### src/rtl/rvfpm_issue_queue_if.sv
// XIF issue/commit and execute-side signal bundle for the rvfpm issue queue.
// The slave modport is the queue itself; the master modport is whatever drives it.
interface rvfpm_issue_queue_if #(
  parameter int DEPTH      = 4,
  parameter int X_ID_WIDTH = 4,
  parameter int INSTR_W    = 32
);
  localparam int CNT_W = $clog2(DEPTH) + 1;

  logic                  flush;
  logic                  issue_valid;
  logic                  issue_ready;
  logic [INSTR_W-1:0]    issue_instr;
  logic [X_ID_WIDTH-1:0] issue_id;
  logic                  issue_accept;
  logic                  commit_valid;
  logic [X_ID_WIDTH-1:0] commit_id;
  logic                  commit_kill;
  logic                  out_valid;
  logic                  out_ready;
  logic [INSTR_W-1:0]    out_instr;
  logic [X_ID_WIDTH-1:0] out_id;
  logic [CNT_W-1:0]      occupancy;
  logic                  commit_err;

  modport master (
    output flush, issue_valid, issue_instr, issue_id, issue_accept,
           commit_valid, commit_id, commit_kill, out_ready,
    input  issue_ready, out_valid, out_instr, out_id, occupancy, commit_err
  );

  modport slave (
    input  flush, issue_valid, issue_instr, issue_id, issue_accept,
           commit_valid, commit_id, commit_kill, out_ready,
    output issue_ready, out_valid, out_instr, out_id, occupancy, commit_err
  );
endinterface

### src/rtl/rvfpm_issue_queue.sv
// In-order issue/commit queue: holds offloaded instructions until committed, releases
// committed heads to execute and silently discards killed heads, one per cycle.
module rvfpm_issue_queue #(
  parameter int DEPTH      = 4,
  parameter int X_ID_WIDTH = 4,
  parameter int INSTR_W    = 32
) (
  input logic               ck,
  input logic               rst,
  rvfpm_issue_queue_if.slave xif
);
  localparam int PTR_W = $clog2(DEPTH);
  localparam int CNT_W = $clog2(DEPTH) + 1;

  typedef enum logic [1:0] {H_EMPTY, H_WAIT, H_READY, H_DROP} head_st_e;

  logic [INSTR_W-1:0]    instr_q [DEPTH];
  logic [X_ID_WIDTH-1:0] id_q    [DEPTH];
  logic [DEPTH-1:0]      vld_q, vld_d, cmt_q, cmt_d, kil_q, kil_d;
  logic [PTR_W-1:0]      head_q, head_d, tail_q, tail_d;
  logic [CNT_W-1:0]      cnt_q, cnt_d;
  logic                  err_q, err_d;
  logic                  push, retire, byp_hit, hit;
  head_st_e              head_st;

  always_comb begin
    head_st = H_EMPTY;
    if (vld_q[head_q]) begin
      if (kil_q[head_q])      head_st = H_DROP;
      else if (cmt_q[head_q]) head_st = H_READY;
      else                    head_st = H_WAIT;
    end
  end

  // No bypass: a full queue stays not-ready even when the head pops this cycle.
  assign xif.issue_ready = (cnt_q != CNT_W'(DEPTH));
  assign push            = xif.issue_valid & xif.issue_ready & xif.issue_accept;
  assign xif.out_valid   = (head_st == H_READY);
  assign retire          = (head_st == H_DROP) | ((head_st == H_READY) & xif.out_ready);
  assign byp_hit         = xif.commit_valid & push & (xif.issue_id == xif.commit_id);
  assign xif.out_instr   = (head_st == H_EMPTY) ? '0 : instr_q[head_q];
  assign xif.out_id      = (head_st == H_EMPTY) ? '0 : id_q[head_q];
  assign xif.occupancy   = cnt_q;
  assign xif.commit_err  = err_q;

  always_comb begin
    vld_d  = vld_q;
    cmt_d  = cmt_q;
    kil_d  = kil_q;
    head_d = head_q;
    tail_d = tail_q;
    err_d  = err_q;
    hit    = byp_hit;
    for (int i = 0; i < DEPTH; i++) begin
      if (xif.commit_valid && vld_q[i] && (id_q[i] == xif.commit_id)) begin
        hit = 1'b1;
        if (xif.commit_kill) kil_d[i] = 1'b1;
        else                 cmt_d[i] = 1'b1;
      end
    end
    if (xif.commit_valid && !hit) err_d = 1'b1;
    if (retire) begin
      vld_d[head_q] = 1'b0;
      cmt_d[head_q] = 1'b0;
      kil_d[head_q] = 1'b0;
      head_d        = head_q + PTR_W'(1);
    end
    // Tail slot is never the retiring head: that would need a push into a full queue.
    if (push) begin
      vld_d[tail_q] = 1'b1;
      cmt_d[tail_q] = byp_hit & ~xif.commit_kill;
      kil_d[tail_q] = byp_hit & xif.commit_kill;
      tail_d        = tail_q + PTR_W'(1);
    end
    cnt_d = cnt_q + CNT_W'(push) - CNT_W'(retire);
    if (xif.flush) begin
      vld_d  = '0;
      cmt_d  = '0;
      kil_d  = '0;
      head_d = '0;
      tail_d = '0;
      cnt_d  = '0;
      err_d  = 1'b0;
    end
  end

  always_ff @(posedge ck or negedge rst) begin
    if (!rst) begin
      vld_q  <= '0;
      cmt_q  <= '0;
      kil_q  <= '0;
      head_q <= '0;
      tail_q <= '0;
      cnt_q  <= '0;
      err_q  <= 1'b0;
    end else begin
      vld_q  <= vld_d;
      cmt_q  <= cmt_d;
      kil_q  <= kil_d;
      head_q <= head_d;
      tail_q <= tail_d;
      cnt_q  <= cnt_d;
      err_q  <= err_d;
    end
  end

  // Payload is only observed through valid flags, so it carries no reset.
  always_ff @(posedge ck) begin
    if (push && !xif.flush) begin
      instr_q[tail_q] <= xif.issue_instr;
      id_q[tail_q]    <= xif.issue_id;
    end
  end
endmodule

### src/flat_wrapper.sv
// flat-port wrapper written by rule: the top's interface ports become plain ports
module rvfpm_issue_queue_flat 
#(
  parameter int DEPTH      = 4,
  parameter int X_ID_WIDTH = 4,
  parameter int INSTR_W    = 32
)
  (ck, rst, xif_flush, xif_issue_valid, xif_issue_instr, xif_issue_id, xif_issue_accept, xif_commit_valid, xif_commit_id, xif_commit_kill, xif_out_ready, xif_issue_ready, xif_out_valid, xif_out_instr, xif_out_id, xif_occupancy, xif_commit_err);
  rvfpm_issue_queue_if #(.DEPTH(DEPTH), .X_ID_WIDTH(X_ID_WIDTH), .INSTR_W(INSTR_W)) xif_i ();
  input logic ck;
  input logic rst;
  input wire logic [$bits(xif_i.flush)-1:0] xif_flush;
  input wire logic [$bits(xif_i.issue_valid)-1:0] xif_issue_valid;
  input wire logic [$bits(xif_i.issue_instr)-1:0] xif_issue_instr;
  input wire logic [$bits(xif_i.issue_id)-1:0] xif_issue_id;
  input wire logic [$bits(xif_i.issue_accept)-1:0] xif_issue_accept;
  input wire logic [$bits(xif_i.commit_valid)-1:0] xif_commit_valid;
  input wire logic [$bits(xif_i.commit_id)-1:0] xif_commit_id;
  input wire logic [$bits(xif_i.commit_kill)-1:0] xif_commit_kill;
  input wire logic [$bits(xif_i.out_ready)-1:0] xif_out_ready;
  output wire logic [$bits(xif_i.issue_ready)-1:0] xif_issue_ready;
  output wire logic [$bits(xif_i.out_valid)-1:0] xif_out_valid;
  output wire logic [$bits(xif_i.out_instr)-1:0] xif_out_instr;
  output wire logic [$bits(xif_i.out_id)-1:0] xif_out_id;
  output wire logic [$bits(xif_i.occupancy)-1:0] xif_occupancy;
  output wire logic [$bits(xif_i.commit_err)-1:0] xif_commit_err;
  assign xif_i.flush = xif_flush;
  assign xif_i.issue_valid = xif_issue_valid;
  assign xif_i.issue_instr = xif_issue_instr;
  assign xif_i.issue_id = xif_issue_id;
  assign xif_i.issue_accept = xif_issue_accept;
  assign xif_i.commit_valid = xif_commit_valid;
  assign xif_i.commit_id = xif_commit_id;
  assign xif_i.commit_kill = xif_commit_kill;
  assign xif_i.out_ready = xif_out_ready;
  assign xif_issue_ready = xif_i.issue_ready;
  assign xif_out_valid = xif_i.out_valid;
  assign xif_out_instr = xif_i.out_instr;
  assign xif_out_id = xif_i.out_id;
  assign xif_occupancy = xif_i.occupancy;
  assign xif_commit_err = xif_i.commit_err;
  rvfpm_issue_queue #(.DEPTH(DEPTH), .X_ID_WIDTH(X_ID_WIDTH), .INSTR_W(INSTR_W)) u_core (.ck(ck), .rst(rst), .xif(xif_i));
endmodule
### config.mk
export PLATFORM = asap7
export DESIGN_NAME = rvfpm_issue_queue_flat
export DESIGN_NICKNAME = d
export VERILOG_FILES = /design/src/rtl/rvfpm_issue_queue_if.sv /design/src/rtl/rvfpm_issue_queue.sv /design/src/flat_wrapper.sv
export SDC_FILE = /design/constraint.sdc
export NUM_CORES = 1
export LEC_CHECK = 0
export ABC_AREA = 1
export BUFFER_PORTS_ARGS = -buffer_cell BUFx2_ASAP7_75t_R
export CAP_MARGIN = 20
export CORE_MARGIN = 0.5
export CORE_UTILIZATION = 54
export CORNER = WC
export CTS_CLUSTER_SIZE = 12
export DETAILED_ROUTE_END_ITERATION = 12
export PLACE_DENSITY_LB_ADDON = 0.08
export SLEW_MARGIN = 10
export SYNTH_ARGS = -nofsm -noshare
export SYNTH_HDL_FRONTEND = slang
export SYNTH_SLANG_ARGS = --single-unit
### constraint.sdc
# times in ps, capacitances in fF
create_clock -name ck -period 460 [get_ports ck]
set_clock_uncertainty 10 [all_clocks]
set_input_delay 46 -clock ck [delete_from_list [all_inputs] [get_ports ck]]
set_output_delay 46 -clock ck [all_outputs]
set_load 10 [all_outputs]
==> qor.yml, run 1 <==
cts_max_path_buffers: 2
path_clk_slew_ps: 25
seqPwrFrac_pct: 44.8
ys_seq_area_share_pct: 43.1
hp-class: "input port to flip-flop"
cts_sinks: 164
die-area_sq_um: 243
power_frac_comb_pct: 32.1
fin_crit_sh_pct: 126
syn_to_final_growth_pct: 30.7
dp_cells: 1052
p_leak_nw: 2190
drv_cap: 0
startpoint_type: "flip-flop"
finalWirelength_mm: 2.51
crit_start: "u_core.head_q[0]"
cp.required_ps: 404
p_total_mw: 1.39
hold_violations: 0
critical_path.max_fanout: 7
grt_pass1_vias: 8192
wl_per_cell_microns: 2.05
insertion_delay_ps: 124
dp_hpwl_mm: 1.65
worstPathArrival_ps: 525
layoutNonFillerInstCount: 1228
die_width_microns: 15.6
grt_usage_pct: 12.7
r2r_cells: 13
yosys_warnings: 1
switching_share_pct: 31.2
dr.pass1.iters: 2
p_per_area_mw_per_mm2: 9220
endpoint_kind: "primary output"
grt_pass1_wl_mm: 3.97
drive_gt1_share_pct: 41.0
critPathCapture: "xif_out_instr[3]"
die_y_microns: 15.6
cts_tree: "done"
nets: 1158
postLayoutCellArea_sq_um: 151
post-route-util_pct: 72.4
slew_headroom_pct: 55.6
worst_slew_pin_slew_ps: 142
placed_area_sq_um: 127
holdPathStages: 4
start_util_pct: 55.4
drt_iter0_markers: 145
placementRows: 53
cts.htree.levels: 4
post-route-drc-count: 0
outcome: "finished, violations left"
synth_area_per_cell_sq_um: 0.140
portBuffers: 89
reg2reg_from: "u_core.head_q[0]"
cts_root_buffer: "BUFx4"
setup_slack_ps: -121
routabilityCongestion: 0.574
ant_nets: 0
ys_ff_latch: 164
finalSetupTns_ps: -5106
p_clk_share_pct: 23.2
setup_viol: 54
num_vias: 8489
drv_slew: 0
ios: 90
reg2reg_slack_ps: -101
cts_buffers: 17
ir_drop_uv: 3480
pre_cts_ws_ps: -29.2
syn_inst: 824
ys_types: 31
holdCritStartpoint: "xif_issue_instr[3]"
coreArea_sq_um: 208
r2r_end: "u_core.xif.occupancy[1]"
n_antenna_cell: 0
violations: "negative setup slack"
min_period_ps: 581
max_freq_mhz: 1720
p_switching_mw: 0.433
vias_per_cell: 6.91
grt_setup_unrepaired: "true"
num-fill-cells: 1004
grt-ovfl-total: 0
grt_max_degree: 35
internal-power_mw: 0.953
critical_path_class: "flip-flop to primary output"
fin_hold_ws_ps: 5.63
syn_area_sq_um: 115
## registers in the layout, summed over array words and instances, names as in the netlist
name / cells
u_core.cmt_q: 4
u_core.kil_q: 4
u_core.xif.commit_err: 1
u_core.tail_q: 2
u_core.head_q: 2
u_core.vld_q: 4
u_core.xif.occupancy: 3
u_core.instr_q: 128
u_core.id_q: 16
## power by group through the flow
stage	Sequential, mW	Clock, mW	Combinational [mW]
2_1_floorplan	0.624	0	0.336
3_3_place_gp	0.629	0	0.390
3_5_place_dp	0.632	0	0.395
4_1_cts	0.621	0.324	0.437
5_1_grt	0.628	0.334	0.463
6_report	0.621	0.322	0.445
## metal layers
metal  part of all wire (%)  vias to the layer above  GRT usage (%)  routed length, microns
M7                        0                        -              0                       0
M6                        0                        0              0                       0
M5                      2.0                        0           2.32                      50
M4                      7.8                       75           3.06                     197
M3                       52                      448           26.7                    1300
M2                       39                     4642           29.4                     969
M1                        -                     3324              -                       -
## area by class of cell
type / count / area [sq um] / area share, %
clock inverter: 9 / 1.55 / 1.03
clock buffer: 23 / 4.94 / 3.28
timing repair buffer: 299 / 29.3 / 19.4
sequential: 164 / 49.6 / 32.9
tap: 106 / 3.09 / 2.05
multi-input combinational: 567 / 59.1 / 39.3
tie: 20 / 0.875 / 0.581
inverter: 40 / 2.08 / 1.39
## cells in the final DEF, fill, tap and decap left out, types with 8 or more instances in the layout
master	synthesis	routed
AO21x1	112	112
AO21x2	40	40
AOI21x1	12	12
BUFx10	0	16
BUFx12f	1	16
BUFx2	28	206
BUFx3	11	20
BUFx6f	11	54
DFFASRHQNx1	20	20
DFFHQNx1	144	144
INVx1	32	30
INVx3	3	8
NAND2x1	46	43
NOR2x1	179	174
NOR2x2	5	10
OA21x2	38	38
OAI21x1	19	19
OAI22x1	75	75
TIEHIx1	1	20
XOR2x2	18	18
## worst min path at each step
stage / to
after floorplan: u_core.cmt_q[0]
after global placement: u_core.xif.occupancy[0]
after detailed placement: u_core.kil_q[2]
after CTS: u_core.instr_q[1][14]
after global routing: u_core.instr_q[2][24]
final: u_core.instr_q[1][3]
## critical path: stages (launching register included)
cell and delay, ps:
DFFASRHQNx1 111, BUFx3 43, NAND2x1 16, AOI21x1 25, INVx1 19, NAND2x1 34, BUFx3 46, BUFx6f 35
OA21x2 35, BUFx6f 34
## repair_timing
action,4_1_cts,5_1_grt
pin swaps,20,15
cloned,3,0
endpoints found under the hold margin,177,46
resized for setup,165,21
setup buffers,16,8
endpoints found under the setup margin,43,63
hold buffers,97,22
## synthesized netlist by cell type
master,number,area (sq um)
AND2x2,4,0.350
AND3x1,4,0.350
AO21x1,112,9.80
AO21x2,40,4.08
AOI21x1,12,1.40
AOI22x1,1,0.146
BUFx12f,1,0.262
BUFx2,28,2.04
BUFx3,11,0.962
BUFx4f,1,0.117
BUFx6f,11,1.60
DFFASRHQNx1,20,7.58
DFFHQNx1,144,42.0
FAx1,1,0.204
INVx1,32,1.40
INVx2,5,0.292
INVx3,3,0.219
NAND2x1,46,4.02
NAND2x2,1,0.146
NAND3x1,5,0.802
NOR2x1,179,15.7
NOR2x2,5,0.729
NOR3x1,1,0.160
OA211x2,1,0.117
OA21x2,38,3.88
OAI21x1,19,2.22
OAI22x1,75,10.9
OR3x1,1,0.0875
TIEHIx1,1,0.0437
XNOR2x2,4,0.642
XOR2x2,18,2.89
## cell families after synthesis
group / synth area share (%)
and+or+nand+nor: 19.4
buffers and inverters: 5.99
DFF: 43.1
xor gates and xnor gates: 3.06
AOI/OAI and AO/OA: 28.3
other: 0.0380
adders and majority gates: 0.177
No activity file was read; power rests on OpenSTA's default activity.
==> run 2: changes to the inputs <==
--- a/config.mk
+++ b/config.mk
@@ -14,7 +14,6 @@
 export CTS_CLUSTER_SIZE = 12
 export DETAILED_ROUTE_END_ITERATION = 12
 export PLACE_DENSITY_LB_ADDON = 0.08
-export SLEW_MARGIN = 10
 export SYNTH_ARGS = -nofsm -noshare
 export SYNTH_HDL_FRONTEND = slang
 export SYNTH_SLANG_ARGS = --single-unit
==> constraint.sdc (replaced) <==
# times in ps, capacitances in fF
create_clock -name ck -period 460 [get_ports ck]
set_clock_uncertainty 10 [all_clocks]
set_input_delay 23 -clock ck [delete_from_list [all_inputs] [get_ports ck]]
set_output_delay 23 -clock ck [all_outputs]
set_load 1 [all_outputs]
==> qor.yml, run 2 (same netlist as run 1, synthesis figures left out) <==
outcome: "finished, violations left"
violations: "negative setup slack"
mostFrequentLayoutCell: "BUFx2"
critical_path_class: "flip-flop to primary output"
grtUsagem4_pct: 3.35
hp-class: "input port to flip-flop"
num-fill-cells: 983
num_vias: 8715
fin_hold_ws_ps: 5.40
top_regs: "u_core.instr_q: 128 flops, u_core.id_q: 16 flops"
p_clk_share_pct: 24.0
wl_per_cell_microns: 2.04
finalSetupTns_ps: -2267
die_width_microns: 15.6
cts.htree.levels: 4
grt_pass1_wl_mm: 4.02
drt_iter0_markers: 124
grt_max_degree: 30
dr.pass1.iters: 6
cts_buffers: 17
placementRows: 53
insertion_delay_ps: 125
nets: 1199
top_register: "u_core.instr_q"
power_frac_comb_pct: 29.4
setup_slack_ps: -72.2
pre_cts_ws_ps: -27.1
critical_path.max_fanout: 10
post-route-util_pct: 73.3
internal-power_mw: 0.948
switching_share_pct: 28.7
drv_slew: 0
min_period_ps: 532
path_clk_slew_ps: 26
syn_to_final_growth_pct: 32.4
post-route-drc-count: 0
grt_use_m3_pct: 26.1
ios: 90
crit_slowest_cell: "DFFASRHQNx1"
worst_slew_pin_slew_ps: 139
die-area_sq_um: 243
cts_sinks: 164
coreArea_sq_um: 208
seqPwrFrac_pct: 46.6
hold_violations: 0
routabilityCongestion: 0.578
crit_path_cell_trace: "BUFx6f, AND2x4, AOI22x1, NAND2x2, BUFx12f, OA211x2, BUFx3"
cts_tree: "done"
grt_pass1_vias: 8299
max_freq_mhz: 1880
cts_root_buffer: "BUFx4"
grt-ovfl-total: 0
ir_drop_uv: 3800
max_stage_delay_ps: 105
p_switching_mw: 0.383
p_per_area_mw_per_mm2: 8740
startpoint_type: "flip-flop"
p_leak_nw: 2170
grt_setup_unrepaired: "true"
vias_per_cell: 6.87
mostFrequentLayoutCells: "BUFx2, NOR2x1, DFFHQNx1"
largest_reg_flops: 128
ant_nets: 0
worstPathArrival_ps: 499
drv_cap: 0
slew_headroom_pct: 56.7
portBuffers: 89
setup_viol: 42
dp_hpwl_mm: 1.54
placed_area_sq_um: 126
grt_usage_pct: 12.8
cts_max_path_buffers: 2
start_util_pct: 55.4
fin_crit_sh_pct: 116
finalWirelength_mm: 2.59
gr-usage-m2_pct: 30.7
drive_gt1_share_pct: 43.0
n_antenna_cell: 0
endpoint_kind: "primary output"
cp.required_ps: 427
busiest_layer: "M2"
die_y_microns: 15.6
postLayoutCellArea_sq_um: 152
run 2: cell types whose count changed in the layout (fill, tap and decap cells not counted), sizes merged:
cell,previous run,this run
BUF,322,363
CKINVDC,3,2
INV,46,47
run 2: area by class of cell:
type	count	area [sq um]	share of cell area, %
clock buffers	24	4.96	3.25
clock inverters	8	1.27	0.832
inverters	40	2.19	1.43
multi-input cells	567	59.0	38.7
flip-flops and latches	164	49.6	32.5
well taps	106	3.09	2.03
tie cells	20	0.875	0.574
repair buffers	339	31.3	20.6
repair inverters	1	0.0875	0.0574
run 2: repair_timing:
action	in CTS	in global routing
hold buffers	151	11
gates resized for setup	108	37
endpoints found under the hold margin	183	17
cloned	11	6
pin swaps	9	17
setup buffers	10	10
endpoints found under the setup margin	39	63
run 2: power by group through the flow:
stage	Sequential [mW]	Combinational [mW]	Clock [mW]
after CTS	0.621	0.382	0.321
after global routing	0.628	0.410	0.333
final	0.621	0.392	0.319
after floorplan	0.624	0.285	0
after detailed placement	0.631	0.337	0
after global placement	0.628	0.332	0
run 2: layer usage:
layer	wire length [microns]	up-vias
M4	268	59
M5	44	0
M1	-	3406
M6	0	0
M2	979	4710
M7	0	-
M3	1300	540
run 2: final timing paths:
check / from / endpoint / slack, ps / depth (start not counted)
worst max-delay path: u_core.head_q[0] / xif_out_valid / -72 / 7
worst min-delay path: xif_issue_instr[28] / u_core.instr_q[2][28] / 5 / 5
worst max register to register: u_core.head_q[0] / u_core.xif.occupancy[1] / -63 / 10
worst min register to register: u_core.tail_q[1] / u_core.tail_q[1] / 87 / 1
max in group asynchronous: rst / u_core.cmt_q[0] / 371 / 6
min in group asynchronous: rst / u_core.cmt_q[3] / 19 / 6
run 2: metrics by stage:
stage / total power, mW / cells
6_report: 1.33 / 1269
3_5_place_dp: 0.968 / 1039
3_3_place_gp: 0.961 / 1039
5_1_grt: 1.37 / 1269
2_1_floorplan: 0.909 / 843
4_1_cts: 1.32 / 1243
run 2: critical path: cells and delay by family (launching register included):
family / cells / cell delay, ps
AND/OR/NAND/NOR: 2 / 71
buffers and inverters: 3 / 113
flip-flops: 1 / 105
AO/OA/AOI/OAI: 2 / 84
==> run 3: changes to the inputs <==
==> constraint.sdc (replaced) <==
# times in ps, capacitances in fF
create_clock -name ck -period 460 [get_ports ck]
set_clock_uncertainty 10 [all_clocks]
set_input_delay 92 -clock ck [delete_from_list [all_inputs] [get_ports ck]]
set_output_delay 92 -clock ck [all_outputs]
set_load 1 [all_outputs]
==> qor.yml, run 3 (same netlist as run 1, synthesis figures left out) <==
setup_viol: 49
cts_tree: "done"
placed_area_sq_um: 127
max_stage_delay_ps: 102
cts_buffers: 17
postLayoutCellArea_sq_um: 145
critical_path.max_fanout: 9
worstPathArrival_ps: 490
reg2reg_from: "u_core.head_q[0]"
syn_to_final_growth_pct: 26.3
grt_pass1_vias: 7861
p_per_area_mw_per_mm2: 9340
top_regs: "u_core.instr_q: 128 flops, u_core.id_q: 16 flops"
outcome: "finished, violations left"
mostFrequentLayoutCells: "NOR2x1, BUFx2, DFFHQNx1"
drv_slew: 0
multiInputGateArea_sq_um: 59.0
endpoint_kind: "primary output"
critPathCapture: "xif_out_instr[0]"
ant_nets: 0
vias_per_cell: 7.09
p_total_mw: 1.36
cts_max_path_buffers: 2
grt_pass1_wl_mm: 3.89
post-route-drc-count: 0
dp_hpwl_mm: 1.63
worst_slew_pin_slew_ps: 109
fin_crit_sh_pct: 129
drv_cap: 0
crit_path_cell_trace: "BUFx3, INVx3, NAND2x1, AOI21x1, INVx2, NAND2x2, BUFx6f, BUFx12f, OA21x2, BUFx3"
crit_start: "u_core.head_q[0]"
num_vias: 8166
cp.required_ps: 358
hold_violations: 0
drive_gt1_share_pct: 36.7
n_antenna_cell: 0
die_y_microns: 15.6
top_register: "u_core.instr_q"
grt_usage_pct: 12.4
finalWirelength_mm: 2.43
violations: "negative setup slack"
routabilityCongestion: 0.586
pre_cts_ws_ps: -31.9
ff_latch_area_sq_um: 49.6
critical_path_class: "flip-flop to primary output"
dr.pass1.iters: 4
min_period_ps: 592
cts.htree.levels: 4
ios: 90
ir_drop_uv: 3680
mostFrequentLayoutCell: "NOR2x1"
crit_slowest_cell: "DFFASRHQNx1"
p_leak_nw: 2050
r2r_end: "u_core.xif.occupancy[1]"
cpMostUsedCell: "BUFx3"
num-fill-cells: 980
wl_per_cell_microns: 2.11
start_util_pct: 55.4
fin_hold_ws_ps: 17.1
r2r_cells: 13
largest_reg_flops: 128
cts_sinks: 164
grt_setup_unrepaired: "true"
startpoint_type: "flip-flop"
nets: 1081
slew_headroom_pct: 65.8
finalSetupTns_ps: -5017
die_width_microns: 15.6
hp-class: "input port to flip-flop"
setup_slack_ps: -132
path_clk_slew_ps: 28
insertion_delay_ps: 127
max_freq_mhz: 1690
coreArea_sq_um: 208
cts_root_buffer: "BUFx4"
grt-ovfl-total: 0
grt_max_degree: 27
die-area_sq_um: 243
drt_iter0_markers: 131
placementRows: 53
reg2reg_slack_ps: -81
portBuffers: 89
-- run 3: what timing repair did --
item,CTS,global route
cloned,11,0
resized for setup,92,14
hold endpoints to repair,150,13
setup endpoints to repair,40,54
setup buffers,11,10
pin swaps,4,3
hold buffers,37,4
-- run 3: area by class of cell --
class	instances	share of cell area, %
sequential	164	34.1
clock buffer	23	3.96
clock inverter	9	1.90
multi-input combinational	567	40.6
inverter	40	1.52
tie	20	0.602
timing repair buffer	222	15.2
tap	106	2.13
-- run 3: routing by layer --
layer  wire (microns)  global-route usage, %  vias to the layer above
M7                  0                      0                        -
M6                  0                      0                        0
M5                 52                   2.57                        0
M4                210                   2.63                       70
M3               1230                   25.8                      451
M2                935                   29.5                     4475
M1                  -                      -                     3170
-- run 3: how the worst min path moves through the flow --
stage / startpoint / to / slack (ps) / cells past startpoint
after floorplan: rst / u_core.cmt_q[0] / 54 / 0
after detailed placement: u_core.xif.commit_err / u_core.xif.commit_err / 77 / 1
after CTS: xif_issue_id[2] / u_core.id_q[2][2] / 0.9 / 2
after global routing: xif_issue_instr[14] / u_core.instr_q[1][14] / 12 / 3
final: xif_issue_instr[7] / u_core.instr_q[1][7] / 17 / 3
after global placement: u_core.xif.commit_err / u_core.xif.commit_err / 76 / 1
-- run 3: per-stage QoR --
stage | cells | util (%)
5_1_grt | 1151 | 70.0
2_1_floorplan | 843 | -
3_5_place_dp | 1046 | 61.1
3_3_place_gp | 1046 | 61.1
6_report | 1151 | 70.0
4_1_cts | 1137 | 69.1
-- run 3: report_power, final --
part,switching [mW],internal [mW]
Clock,0.146,0.226
Combinational,0.140,0.224
Sequential,0.102,0.518
Total,0.389,0.968
-- run 3: critical path, delay by kind of cell (launching register included) --
family	cells	cell delay (ps)
simple gates	2	38
buf+inv	6	165
flops	1	102
compound gates	2	58
